### src/rtl/kyogenrv_avm_pkg.sv
// Shared types and defaults for the KyogenRV Avalon-MM arbiter.
package kyogenrv_avm_pkg;

  localparam int unsigned DefaultAddrW         = 32;
  localparam int unsigned DefaultDataW         = 32;
  localparam int unsigned DefaultStarveMax     = 4;
  localparam int unsigned DefaultTimeoutCycles = 255;

  // Read data returned to a requester whose read timed out (replicated to DATA_W).
  localparam bit TimeoutRdataBit = 1'b0;

  typedef enum logic [1:0] {
    IDLE,
    CMD,
    RESP,
    DONE
  } arb_state_t;

  typedef enum logic {
    GNT_I,
    GNT_D
  } grant_t;

endpackage

### src/rtl/kyogenrv_avm_prio.sv
// Grant selection: data side wins unless fetch has been passed over STARVE_MAX times in a row.
module kyogenrv_avm_prio
  import kyogenrv_avm_pkg::*;
#(
  parameter int unsigned STARVE_MAX = DefaultStarveMax
) (
  input  logic   clock,
  input  logic   reset_n,
  input  logic   i_req,
  input  logic   d_req,
  input  logic   grant_fire,
  input  grant_t granted,
  output grant_t grant
);

  localparam int unsigned CntW = $clog2(STARVE_MAX + 1);
  localparam logic [CntW-1:0] StarveMaxC = CntW'(STARVE_MAX);

  logic [CntW-1:0] starve_q, starve_d;

  // Pick the winner from the current requests and the starvation count.
  always_comb begin
    grant = GNT_I;
    if (d_req && ((starve_q < StarveMaxC) || !i_req)) begin
      grant = GNT_D;
    end
  end

  // Count consecutive data grants taken while fetch was waiting; saturate at the limit.
  always_comb begin
    starve_d = starve_q;
    if (!i_req) begin
      starve_d = '0;
    end else if (grant_fire) begin
      if (granted == GNT_I) begin
        starve_d = '0;
      end else if (starve_q < StarveMaxC) begin
        starve_d = starve_q + CntW'(1);
      end
    end
  end

  // Starvation counter register.
  always_ff @(posedge clock) begin
    if (!reset_n) begin
      starve_q <= '0;
    end else begin
      starve_q <= starve_d;
    end
  end

endmodule

### src/rtl/kyogenrv_avm_arbiter.sv
// Shares one Avalon-MM master between the fetch (read-only) and data requesters.
// One transaction in flight; data has priority with fetch anti-starvation; read timeout.
module kyogenrv_avm_arbiter
  import kyogenrv_avm_pkg::*;
#(
  parameter int unsigned ADDR_W         = DefaultAddrW,
  parameter int unsigned DATA_W         = DefaultDataW,
  parameter int unsigned STARVE_MAX     = DefaultStarveMax,
  parameter int unsigned TIMEOUT_CYCLES = DefaultTimeoutCycles
) (
  input  logic                clock,
  input  logic                reset_n,
  input  logic                i_req,
  input  logic [ADDR_W-1:0]   i_addr,
  output logic                i_ack,
  output logic [DATA_W-1:0]   i_rdata,
  input  logic                d_req,
  input  logic                d_we,
  input  logic [ADDR_W-1:0]   d_addr,
  input  logic [DATA_W-1:0]   d_wdata,
  input  logic [DATA_W/8-1:0] d_be,
  output logic                d_ack,
  output logic [DATA_W-1:0]   d_rdata,
  output logic                cpu_waitrequest,
  output logic [ADDR_W-1:0]   avm_address,
  output logic                avm_read,
  output logic                avm_write,
  output logic [DATA_W-1:0]   avm_writedata,
  output logic [DATA_W/8-1:0] avm_byteenable,
  input  logic [DATA_W-1:0]   avm_readdata,
  input  logic                avm_readdatavalid,
  input  logic                avm_waitrequest,
  output logic                timeout_err
);

  localparam int unsigned BeW  = DATA_W / 8;
  localparam int unsigned TmoW = $clog2(TIMEOUT_CYCLES + 1);
  localparam logic [TmoW-1:0] TmoLast = TmoW'(TIMEOUT_CYCLES - 1);

  arb_state_t        state_q, state_d;
  grant_t            gnt_q, gnt_d;
  logic [ADDR_W-1:0] addr_q, addr_d;
  logic              read_q, read_d;
  logic              write_q, write_d;
  logic [DATA_W-1:0] wdata_q, wdata_d;
  logic [BeW-1:0]    be_q, be_d;
  logic              i_ack_q, i_ack_d;
  logic              d_ack_q, d_ack_d;
  logic [DATA_W-1:0] i_rdata_q, i_rdata_d;
  logic [DATA_W-1:0] d_rdata_q, d_rdata_d;
  logic [TmoW-1:0]   tmo_q, tmo_d;
  logic              err_q, err_d;

  grant_t            grant;
  logic              grant_fire;
  logic              rsp_done;
  logic [DATA_W-1:0] rsp_data;

  assign grant_fire = (state_q == IDLE) && (i_req || d_req);

  kyogenrv_avm_prio #(
    .STARVE_MAX(STARVE_MAX)
  ) u_prio (
    .clock     (clock),
    .reset_n   (reset_n),
    .i_req     (i_req),
    .d_req     (d_req),
    .grant_fire(grant_fire),
    .granted   (grant),
    .grant     (grant)
  );

  // Transaction FSM: latch the winner's command, hold it through waitrequest, route the response.
  always_comb begin
    state_d   = state_q;
    gnt_d     = gnt_q;
    addr_d    = addr_q;
    read_d    = read_q;
    write_d   = write_q;
    wdata_d   = wdata_q;
    be_d      = be_q;
    i_ack_d   = 1'b0;
    d_ack_d   = 1'b0;
    i_rdata_d = i_rdata_q;
    d_rdata_d = d_rdata_q;
    tmo_d     = tmo_q;
    err_d     = err_q;
    rsp_done  = 1'b0;
    rsp_data  = avm_readdata;

    unique case (state_q)
      IDLE: begin
        if (i_req || d_req) begin
          gnt_d   = grant;
          state_d = CMD;
          if (grant == GNT_D) begin
            addr_d  = d_addr;
            read_d  = !d_we;
            write_d = d_we;
            wdata_d = d_wdata;
            be_d    = d_be;
          end else begin
            addr_d  = i_addr;
            read_d  = 1'b1;
            write_d = 1'b0;
            wdata_d = '0;
            be_d    = '1;
          end
        end
      end
      CMD: begin
        if (!avm_waitrequest) begin
          read_d  = 1'b0;
          write_d = 1'b0;
          if (write_q) begin
            d_ack_d = 1'b1;
            state_d = DONE;
          end else begin
            tmo_d = '0;
            // Zero-latency slave: data arrives in the acceptance cycle.
            if (avm_readdatavalid) begin
              rsp_done = 1'b1;
              state_d  = DONE;
            end else begin
              state_d = RESP;
            end
          end
        end
      end
      RESP: begin
        if (avm_readdatavalid) begin
          rsp_done = 1'b1;
          state_d  = DONE;
        end else if (tmo_q == TmoLast) begin
          rsp_done = 1'b1;
          rsp_data = {DATA_W{TimeoutRdataBit}};
          err_d    = 1'b1;
          state_d  = DONE;
        end else begin
          tmo_d = tmo_q + TmoW'(1);
        end
      end
      // Requester's req is still high while its ack is visible, so skip sampling here.
      DONE: state_d = IDLE;
      default: state_d = IDLE;
    endcase

    if (rsp_done) begin
      if (gnt_q == GNT_I) begin
        i_ack_d   = 1'b1;
        i_rdata_d = rsp_data;
      end else begin
        d_ack_d   = 1'b1;
        d_rdata_d = rsp_data;
      end
    end
  end

  // State, bus and response registers with synchronous reset.
  always_ff @(posedge clock) begin
    if (!reset_n) begin
      state_q   <= IDLE;
      gnt_q     <= GNT_I;
      addr_q    <= '0;
      read_q    <= 1'b0;
      write_q   <= 1'b0;
      wdata_q   <= '0;
      be_q      <= '0;
      i_ack_q   <= 1'b0;
      d_ack_q   <= 1'b0;
      i_rdata_q <= '0;
      d_rdata_q <= '0;
      tmo_q     <= '0;
      err_q     <= 1'b0;
    end else begin
      state_q   <= state_d;
      gnt_q     <= gnt_d;
      addr_q    <= addr_d;
      read_q    <= read_d;
      write_q   <= write_d;
      wdata_q   <= wdata_d;
      be_q      <= be_d;
      i_ack_q   <= i_ack_d;
      d_ack_q   <= d_ack_d;
      i_rdata_q <= i_rdata_d;
      d_rdata_q <= d_rdata_d;
      tmo_q     <= tmo_d;
      err_q     <= err_d;
    end
  end

  assign avm_address     = addr_q;
  assign avm_read        = read_q;
  assign avm_write       = write_q;
  assign avm_writedata   = wdata_q;
  assign avm_byteenable  = be_q;
  assign i_ack           = i_ack_q;
  assign d_ack           = d_ack_q;
  assign i_rdata         = i_rdata_q;
  assign d_rdata         = d_rdata_q;
  assign timeout_err     = err_q;
  assign cpu_waitrequest = (i_req && !i_ack_q) || (d_req && !d_ack_q);

endmodule

### config.mk
export PLATFORM = ihp-sg13g2
export DESIGN_NAME = kyogenrv_avm_arbiter
export DESIGN_NICKNAME = d
export VERILOG_FILES = /design/src/rtl/kyogenrv_avm_pkg.sv /design/src/rtl/kyogenrv_avm_prio.sv /design/src/rtl/kyogenrv_avm_arbiter.sv
export SDC_FILE = /design/constraint.sdc
export NUM_CORES = 1
export LEC_CHECK = 0
export ABC_AREA = 1
export BUFFER_PORTS_ARGS = -buffer_cell sg13g2_buf_4
export CAP_MARGIN = 15
export CORE_MARGIN = 20
export CORE_UTILIZATION = 56
export CTS_CLUSTER_DIAMETER = 200
export DETAILED_ROUTE_END_ITERATION = 10
export GPL_TIMING_DRIVEN = 1
export PLACE_DENSITY = 0.95
export SYNTH_ARGS = -nofsm -noshare
export SYNTH_HDL_FRONTEND = slang
export SYNTH_HIERARCHICAL = 1
export SYNTH_SLANG_ARGS = --single-unit
### constraint.sdc
create_clock -name clock -period 3.25 [get_ports clock]
set_clock_uncertainty 0.15 [all_clocks]
set_input_delay 0 -clock clock [delete_from_list [all_inputs] [get_ports clock]]
set_output_delay 0 -clock clock [all_outputs]
set_load 0.005 [all_outputs]
==> results of run 1 <==
## path summary, 6_finish.rpt
check                                 from                       end  slack [ns]  cells after the start
setup reg to reg     tmo_q[2]$_SDFFE_PN0P_  i_rdata[16]$_SDFFE_PN0P_        0.84                     10
setup / recovery     tmo_q[2]$_SDFFE_PN0P_  i_rdata[16]$_SDFFE_PN0P_        0.84                     10
hold reg to reg   timeout_err$_SDFFE_PN0P_  timeout_err$_SDFFE_PN0P_        0.15                      2
hold / removal            avm_readdata[10]  d_rdata[10]$_SDFFE_PN0P_        0.06                      4
## cell type report
class / count / area, um2 / area share (%)
sequential: 151 / 7397 / 32.18
clock buffer: 49 / 1504 / 6.544
inverter: 66 / 390.1 / 1.697
multi-input combinational: 576 / 5588 / 24.31
tie: 151 / 1096 / 4.768
clock inverter: 9 / 48.99 / 0.2131
timing repair buffer: 502 / 6962 / 30.29
## stage by stage
step / util, % / hold WS, ns / power [mW] / instances
2_1_floorplan: - / -0.07477 / 3.392 / 1004
3_3_place_gp: 77.43 / 0.01895 / 3.823 / 1301
3_5_place_dp: 77.43 / 0.01736 / 3.873 / 1301
4_1_cts: 93.35 / 0.03034 / 6.155 / 1504
5_1_grt: 93.35 / 0.04035 / 6.503 / 1504
6_report: 93.35 / 0.05920 / 6.352 / 1504
## report_power, final
group	switching [mW]	internal (mW)
Clock	0.723	1.47
Sequential	0.123	2.82
Combinational	0.654	0.563
## metal layers
layer | vias to the layer above | global-route usage, %
Metal4 | 49 | 3.916
Metal2 | 4461 | 44.68
Metal3 | 885 | 25.92
Metal1 | 4024 | -
Metal5 | - | 0.1597
## worst max-delay path, cell delays in order (launching register included)
cell	delay [ns]
dfrbpq_1	0.24
nand2_1	0.15
nor2_1	0.13
nand3_1	0.14
nand2b_2	0.17
buf_1	0.21
buf_1	0.23
a21oi_2	0.08
dlygate4sd3_1	0.39
nor2_2	0.04
dlygate4sd3_1	0.36
## sequential cells by signal, indices dropped and copies added (netlist names), 2 cells and up
name	flops
avm_writedata	32
avm_byteenable	4
tmo_q	8
d_rdata	32
i_rdata	32
state_q	2
avm_address	32
u_prio/starve_q	3
## synth_stat cells
master	count
nand2b_2	19
nand2_1	75
nor3_2	1
buf_4	6
nor2_2	43
nand2_2	62
inv_2	5
buf_8	18
inv_4	4
nor2_1	83
o21ai_1	38
a22oi_1	34
a21oi_2	50
nor2b_1	40
buf_1	28
tiehi	2
buf_2	8
a21oi_1	93
nand2b_1	18
inv_1	57
dfrbpq_1	151
nor2b_2	4
nor3_1	4
nand3_1	12
## kinds of logic after synthesis
family,share of synthesized area (%)
AND/OR/NAND/NOR,23.31
AO/OA/AOI/OAI,16.10
buffers and inverters,8.306
other,0.1024
flip-flops,52.18
## repair_timing
item                      in CTS  in global routing
resized for setup              0                  0
hold buffers                 145                  0
hold endpoints to repair     150                  0
==> flow_summary.json, run 1 <==
{
  "status": "finished with violations",
  "violations": "max-fanout violations",
  "slew_headroom_pct": 80.54,
  "hold_path.class": "in2reg",
  "path_max_fanout": 7,
  "nets": 1636,
  "core_mm2": 0.02462,
  "slew_violations": 0,
  "rows": 41,
  "areaGrowthSynthToFinish_pct": 62.13,
  "antenna_found_initial": 0,
  "cts_made_buffers": 49,
  "path_class": "reg2reg",
  "ios": 277,
  "synth_top_area_share_pct": 52.18,
  "clk_pin_slew_worst_paths_ns": 0.03,
  "dr.pass1.iters": 5,
  "root_buffer": "buf_8",
  "route.detailed.drc": 0,
  "track_usage_pct": 18.02,
  "drtIter0Drc": 997,
  "max_freq_mhz": 414.6,
  "cts_sinks": 151,
  "crit_path_end_kind": "flip-flop",
  "wl_per_cell_um": 36.07,
  "taps": 0,
  "grt_pass1_vias": 9363,
  "placed_cell_area_mm2": 0.01907,
  "routed_wirelength_um": 54250,
  "grt_pass1_wl_um": 77700,
  "setup_tns_ns": 0,
  "wl_metal3_um": 22430,
  "layout_commonest_cell": "buf_4",
  "start_util_pct": 57.58,
  "finalSetupViolCount": 0,
  "ys_warn_count": 4,
  "maxCapViolCount": 0,
  "dp.final_hpwl_um": 28300,
  "fillers": 445,
  "startpoint_type": "flip-flop",
  "netlist_area_mm2": 0.01418,
  "rsz0062_at_grt": "false",
  "place_ws_ns": 1.408,
  "die_h_um": 199.1,
  "cts_max_path_buffers": 3,
  "arrival_ns": 2.51,
  "grt_max_degree": 17,
  "diodes": 0,
  "synth-seq-area-share_pct": 52.18,
  "fin_ws_ns": 0.8378,
  "drt-vias-per-instance": 6.263,
  "portBuffers": 276,
  "overflow": 0,
  "die_width_um": 199.1,
  "hold_viol": 0,
  "ys_ff_latch": 151,
  "worstPathRequired_ns": 3.35,
  "ant_nets": 0,
  "clk_latency_ns": 0.37,
  "place.gp.congestion": 0.6361,
  "drive_above_1_share_pct": 34.11,
  "ir_drop_mv": 8.290,
  "synth.largest_area_cell": "dfrbpq_1",
  "synth.area.top_cells": "dfrbpq_1 52%, a21oi_1 6.0%, a21oi_2 5.1%, nand2_2 4.8%, nor2_1 4.2%",
  "cts_setup_buffers": 0,
  "vias": 9419,
  "synth_area_per_cell_um2": 16.58,
  "syn_inst": 855,
  "metal2_length_um": 24370,
  "timing.final.crit_share_pct": 74.22,
  "htreeDepth": 5,
  "worstMarginPinSlew_ns": 0.4880,
  "dieArea_mm2": 0.03965,
  "layout_common_cells": "276 x buf_4, 151 x dfrbpq_1, 151 x tiehi",
  "top_layer_used": "Metal5",
  "dr_wl_metal4_um": 7021,
  "powerDensity_mw_per_mm2": 276.3,
  "cts_tree": "done",
  "p_leak_nw": 414.1,
  "finalCriticalPeriod_ns": 2.412,
  "drv_fanout": 1,
  "synthDistinctLibCells": 24,
  "fin_area_mm2": 0.02299
}
Note: power is estimated with default switching activity, not from simulation.
==> run 2, diff against run 1 <==
--- a/config.mk
+++ b/config.mk
@@ -9,11 +9,11 @@
 export BUFFER_PORTS_ARGS = -buffer_cell sg13g2_buf_4
 export CAP_MARGIN = 15
 export CORE_MARGIN = 20
-export CORE_UTILIZATION = 56
+export CORE_UTILIZATION = 47
 export CTS_CLUSTER_DIAMETER = 200
 export DETAILED_ROUTE_END_ITERATION = 10
 export GPL_TIMING_DRIVEN = 1
-export PLACE_DENSITY = 0.95
+export PLACE_DENSITY = 0.86
 export SYNTH_ARGS = -nofsm -noshare
 export SYNTH_HDL_FRONTEND = slang
 export SYNTH_HIERARCHICAL = 1
==> constraint.sdc (replaced) <==
create_clock -name clock -period 2.09 [get_ports clock]
set_clock_uncertainty 0.15 [all_clocks]
set_input_delay 0 -clock clock [delete_from_list [all_inputs] [get_ports clock]]
set_output_delay 0 -clock clock [all_outputs]
set_load 0.005 [all_outputs]
==> run 2 against run 1 <==
  * The flow still finishes with violations (max-fanout violations)
  * Final cell count grew 1.2%
  * First-iteration DRC count fell by 46%
  * Clock power is 53% higher
  * Total power is 53% higher
  * Via count shrank 10%
  * Wire length is 15% lower
  * Count of clock-buffer cells in the layout unchanged
  * Worst hold slack worse by 0.0015 ns
  * Largest cell class unchanged
  * Highest routed layer unchanged
==> flow_summary.json, run 2 (synthesis results as in run 1) <==
{
  "setup_tns_ns": 0,
  "drv_fanout": 1,
  "path_max_fanout": 8,
  "critPathSlowestCell": "dlygate4sd3_1",
  "powerDensity_mw_per_mm2": 418.9,
  "dpl.cell_count": 1312,
  "status": "finished with violations",
  "die_h_um": 213.7,
  "drive_above_1_share_pct": 34.23,
  "wl_per_cell_um": 30.28,
  "hold_depth": 4,
  "grt_pass1_wl_um": 67950,
  "clk_pin_slew_worst_paths_ns": 0.03,
  "timing.hold.ws_ns": 0.05766,
  "diodes": 0,
  "multi_input_area_mm2": 0.005599,
  "track_usage_pct": 13.35,
  "cp_cell_sequence": "inv_4, nand2_1, nand2b_2, nor2b_1, buf_1, a22oi_1, nor2_1, dlygate4sd3_1",
  "layout_commonest_cell": "buf_4",
  "timing.final.crit_share_pct": 95.08,
  "min_delay_worst_endpoint": "i_rdata[4]$_SDFFE_PN0P_",
  "hold_path.class": "in2reg",
  "areaGrowthSynthToFinish_pct": 63.69,
  "rows": 45,
  "worstMarginPinSlew_ns": 0.3421,
  "portBuffers": 276,
  "taps": 0,
  "core_mm2": 0.02947,
  "die_width_um": 213.7,
  "fin_area_mm2": 0.02321,
  "finalSetupViolCount": 0,
  "fillers": 992,
  "ir_drop_mv": 6.884,
  "crit_path_end_kind": "flip-flop",
  "start_util_pct": 48.10,
  "regArea_mm2": 0.007397,
  "slew_headroom_pct": 86.36,
  "grt_max_degree": 17,
  "slew_violations": 0,
  "cts_setup_buffers": 0,
  "cts_max_path_buffers": 3,
  "dp.final_hpwl_um": 27470,
  "p_leak_nw": 673.2,
  "grt_pass1_vias": 8776,
  "violations": "max-fanout violations",
  "r2r_cells": 8,
  "reg2reg_from": "state_q[0]$_SDFFE_PN0P_",
  "min-delay-start": "avm_readdata[4]",
  "place.gp.congestion": 0.6358,
  "antenna_found_initial": 0,
  "max_freq_mhz": 503.2,
  "nets": 1654,
  "p_total_mw": 9.722,
  "path_class": "reg2reg",
  "placed_cell_area_mm2": 0.01916,
  "routed_wirelength_um": 46090,
  "critPathMaxStageDelay_ns": 0.40,
  "route.detailed.drc": 0,
  "ios": 277,
  "dieArea_mm2": 0.04566,
  "clk_latency_ns": 0.37,
  "cts_tree": "done",
  "final_cells": 1522,
  "cts_sinks": 151,
  "path_delay_family": "simple AND/OR/NAND/NOR gates",
  "worstPathRequired_ns": 2.19,
  "drt-vias-per-instance": 5.567,
  "root_buffer": "buf_8",
  "drtIter0Drc": 534,
  "ff2ff_setup_slack_ns": 0.10,
  "overflow": 0,
  "maxCapViolCount": 0,
  "rsz0062_at_grt": "false",
  "ant_nets": 0,
  "r2r-end": "avm_writedata[4]$_SDFFE_PN0P_",
  "vias": 8473,
  "hold_viol": 0,
  "crit_buf_inv": 3,
  "cts_made_buffers": 49,
  "layout_common_cells": "277 x buf_4, 152 x dlygate4sd3_1, 151 x dfrbpq_1, 151 x tiehi, 92 x a21oi_1",
  "dr.pass1.iters": 4,
  "arrival_ns": 2.09,
  "htreeDepth": 5,
  "startpoint_type": "flip-flop",
  "finalCriticalPeriod_ns": 1.987
}
[run 2: timing repair]
item | CTS | global route
gates resized for setup | 0 | 2
hold buffers | 152 | 0
setup endpoints to repair | 0 | 8
hold endpoints to repair | 151 | 0
[run 2: cell type report]
cell class / instances / area share, %
multi-input cells: 576 / 24.13
flip-flops and latches: 151 / 31.87
repair buffers: 520 / 30.90
tie cells: 151 / 4.722
clock buffers: 49 / 6.481
clock inverters: 9 / 0.2111
inverters: 66 / 1.681
[run 2: worst max path at each step]
| stage | slack (ns) | from | to | cells after the start |
|---|---|---|---|---|
| floorplan | 0.85 | u_prio/starve_q[2]$_SDFFE_PN0P_ | avm_address[20]$_SDFFE_PN0P_ | 7 |
| global placement | 0.56 | state_q[1]$_SDFFE_PN0P_ | i_rdata[29]$_SDFFE_PN0P_ | 8 |
| detailed placement | 0.50 | state_q[0]$_SDFFE_PN0P_ | d_rdata[20]$_SDFFE_PN0P_ | 11 |
| CTS | 0.16 | state_q[0]$_SDFFE_PN0P_ | avm_writedata[4]$_SDFFE_PN0P_ | 8 |
| global route | 0.04 | state_q[1]$_SDFFE_PN0P_ | avm_byteenable[2]$_SDFFE_PN0P_ | 9 |
| finish | 0.10 | state_q[0]$_SDFFE_PN0P_ | avm_writedata[4]$_SDFFE_PN0P_ | 8 |
[run 2: worst reg2reg max path: cells and delay by family, from the launching register on]
kind / cells / stage delay, ns
compound gates: 1 / 0.09
simple gates: 4 / 0.71
flops: 1 / 0.21
buf+inv: 3 / 0.69
[run 2: metrics by stage]
step                setup slack (ns)  utilization, %
finish                        0.1028           78.74
global route                 0.03702           78.74
CTS                           0.1639           78.70
detailed placement            0.5032           65.01
global placement              0.5564           65.01
floorplan                     0.8518               -
[run 2: power breakdown]
part           internal (mW)  switching (mW)  total, mW
Combinational          0.907           0.908       1.82
Sequential              4.39           0.171       4.56
Clock                   2.28            1.07       3.35
[run 2: per-layer routing]
metal   vias to the layer above  wire (um)  global-route usage (%)
Metal5                        -         41                 0.01537
Metal2                     4004      23070                   33.46
Metal4                        8       2701                  0.9499
Metal3                      395      20280                   20.52
Metal1                     4066          -                       -
==> run 3, diff against run 2 <==
--- a/config.mk
+++ b/config.mk
@@ -5,7 +5,6 @@
 export SDC_FILE = /design/constraint.sdc
 export NUM_CORES = 1
 export LEC_CHECK = 0
-export ABC_AREA = 1
 export BUFFER_PORTS_ARGS = -buffer_cell sg13g2_buf_4
 export CAP_MARGIN = 15
 export CORE_MARGIN = 20
@@ -13,7 +12,7 @@
 export CTS_CLUSTER_DIAMETER = 200
 export DETAILED_ROUTE_END_ITERATION = 10
 export GPL_TIMING_DRIVEN = 1
-export PLACE_DENSITY = 0.86
+export PLACE_DENSITY = 0.87
 export SYNTH_ARGS = -nofsm -noshare
 export SYNTH_HDL_FRONTEND = slang
 export SYNTH_HIERARCHICAL = 1
==> run 3 against run 2 <==
  * The run still ends with max-fanout violations unresolved
  * Register-to-register slack is essentially flat
  * Worst setup slack about the same
  * Synthesized area down 4.2%
  * Combinational power is 40% lower
  * Via count up 0.68%
  * First-iteration DRC count is 20% higher
  * Non-clock buffer count fell by 2
  * Clock power about the same
  * Sequential share of layout area is 0.55 points higher
  * Global-route usage rose by 0.57 points
  * Utilization increased by 2.2 points
  * Critical path type unchanged
  * Largest cell class unchanged
  * Largest power group unchanged
==> flow_summary.json, run 3 <==
{
  "worstPathRequired_ns": 2.19,
  "rows": 44,
  "p_leak_nw": 605.6,
  "synth.area.top_cells": "dfrbpq_1 54%, mux2_1 13%, a21oi_1 5.2%, and2_1 4.6%, nand2_1 4.3%",
  "wl_per_cell_um": 32.46,
  "hold_path.class": "in2reg",
  "drt-vias-per-instance": 5.991,
  "dr.pass1.iters": 5,
  "routed_wirelength_um": 46230,
  "crit_buf_inv": 5,
  "synth_most_common_cell": "dfrbpq_1",
  "fin_ws_ns": 0.1026,
  "status": "finished with violations",
  "powerDensity_mw_per_mm2": 379.2,
  "cts_made_buffers": 49,
  "grt_pass1_wl_um": 68540,
  "ys_ff_latch": 151,
  "path_delay_family": "buffers and inverters",
  "critPathMaxStageDelay_ns": 0.41,
  "cts_sinks": 151,
  "die_width_um": 210.0,
  "max_freq_mhz": 503.2,
  "rsz0062_at_grt": "false",
  "place.gp.congestion": 0.6235,
  "clk_latency_ns": 0.37,
  "portBuffers": 276,
  "slew_headroom_pct": 84.96,
  "drive_above_1_share_pct": 23.60,
  "vias": 8531,
  "dr_wl_metal4_um": 4171,
  "layout_commonest_cell": "buf_4",
  "metal2_length_um": 25320,
  "violations": "max-fanout violations",
  "top_layer_used": "Metal5",
  "synth_top_flop_cell": "dfrbpq_1",
  "synth-seq-area-share_pct": 54.46,
  "netlist_area_mm2": 0.01358,
  "cts_max_path_buffers": 3,
  "dp.final_hpwl_um": 28000,
  "nets": 1556,
  "startpoint_type": "flip-flop",
  "syn_inst": 763,
  "post-route-util_pct": 80.96,
  "ios": 277,
  "die_h_um": 210.0,
  "cp_cell_sequence": "or3_1, inv_4, buf_4, buf_2, nand3_1, dlygate4sd3_1, a21oi_1, dlygate4sd3_1",
  "areaGrowthSynthToFinish_pct": 67.96,
  "drv_fanout": 1,
  "htreeDepth": 5,
  "taps": 0,
  "track_usage_pct": 13.92,
  "root_buffer": "buf_8",
  "cts_tree": "done",
  "dieArea_mm2": 0.04410,
  "critPathSlowestCell": "dlygate4sd3_1",
  "antenna_found_initial": 0,
  "ys_warn_count": 4,
  "wl_metal3_um": 16730,
  "slew_violations": 0,
  "clk_pin_slew_worst_paths_ns": 0.03,
  "ir_drop_mv": 4.762,
  "path_max_fanout": 8,
  "drtIter0Drc": 639,
  "timing.final.crit_share_pct": 95.09,
  "grt_pass1_vias": 8464,
  "start_util_pct": 48.20,
  "synth_area_per_cell_um2": 17.80,
  "grt_max_degree": 17,
  "worst_path_most_repeated_cell": "dlygate4sd3_1",
  "route.detailed.drc": 0,
  "core_mm2": 0.02818,
  "crit_path_end_kind": "flip-flop",
  "layout_common_cells": "277 x buf_4, 151 x dfrbpq_1, 151 x tiehi, 151 x dlygate4sd3_1, 98 x mux2_1",
  "arrival_ns": 2.09,
  "overflow": 0,
  "finalSetupViolCount": 0,
  "setup_tns_ns": 0,
  "ant_nets": 0,
  "worstMarginPinSlew_ns": 0.3772,
  "finalCriticalPeriod_ns": 1.987,
  "hold_viol": 0,
  "diodes": 0,
  "synth_top_area_share_pct": 54.46,
  "synth.largest_area_cell": "dfrbpq_1",
  "maxCapViolCount": 0,
  "synth_common_cells": "151 x dfrbpq_1, 98 x mux2_1, 80 x nand2_1, 79 x nor2_1, 78 x a21oi_1",
  "synthDistinctLibCells": 28,
  "path_class": "reg2reg",
  "place_ws_ns": 0.3451
}
## run 3: changes by cell type in the layout (fill, tap and decap cells not counted), moves of 38 or more
cell,delta
a21oi_2,-51
and2_1,+69
inv_1,-45
mux2_1,+98
nand2_2,-62
nor2_2,-43
nor2b_1,-38
nor3_1,+39
## run 3: worst reg2reg max path, stage by stage (launching register included)
cell and delay, ns:
dfrbpq_1 0.23, or3_1 0.22, inv_4 0.07, buf_4 0.12, buf_2 0.13, nand3_1 0.09
dlygate4sd3_1 0.41, a21oi_1 0.07, dlygate4sd3_1 0.38
## run 3: repair_timing
action                     CTS  global route
hold endpoints to repair   149             0
hold buffers               151             0
gates resized for setup      0             3
setup endpoints to repair    0             1
setup buffers                0             2
## run 3: cell families after synthesis
group / count (synthesis) / share of synthesized area, %
buffers and inverters: 79 / 4.742
and+or+nand+nor: 334 / 20.73
DFF: 151 / 54.46
other: 2 / 0.1069
AOI/OAI and AO/OA: 99 / 6.877
muxes: 98 / 13.09
## run 3: final timing paths
kind	start	to	slack, ns	depth (start not counted)
setup reg to reg	state_q[0]$_SDFFE_PN0P_	avm_writedata[0]$_SDFFE_PN0P_	0.10	8
hold / removal	d_wdata[8]	avm_writedata[8]$_SDFFE_PN0P_	0.06	4
hold reg to reg	avm_writedata[3]$_SDFFE_PN0P_	avm_writedata[3]$_SDFFE_PN0P_	0.15	2
setup / recovery	state_q[0]$_SDFFE_PN0P_	avm_writedata[0]$_SDFFE_PN0P_	0.10	8
## run 3: cell type report
class	count	area, um2
repair buffers	518	7151
inverters	15	90.72
fillers	896	5365
flip-flops and latches	151	7397
multi-input cells	531	5528
tie cells	151	1096
clock inverters	9	48.99
clock buffers	49	1504
## run 3: stage by stage
step / cells / area, um2 / hold slack (ns) / total power, mW
3_3_place_gp: 1213 / 18770 / 0.03544 / 5.007
4_1_cts: 1422 / 22790 / 0.03355 / 8.520
6_report: 1424 / 22820 / 0.05749 / 8.652
3_5_place_dp: 1213 / 18770 / 0.03766 / 5.030
2_1_floorplan: 912 / 14670 / -0.07477 / 4.564
5_1_grt: 1424 / 22820 / 0.03878 / 8.873
## run 3: metal layers
layer | up-vias | global-route usage, %
Metal1 | 3878 | -
Metal2 | 4147 | 38.75
Metal3 | 504 | 17.44
Metal4 | 2 | 2.264
Metal5 | - | 0
## run 3: report_power, final
| group | internal [mW] | switching, mW | total (mW) |
|---|---|---|---|
| sequential | 4.12 | 0.0801 | 4.20 |
| clock | 2.28 | 1.08 | 3.36 |
| combinational | 0.610 | 0.481 | 1.09 |
| total | 7.01 | 1.64 | 8.65 |
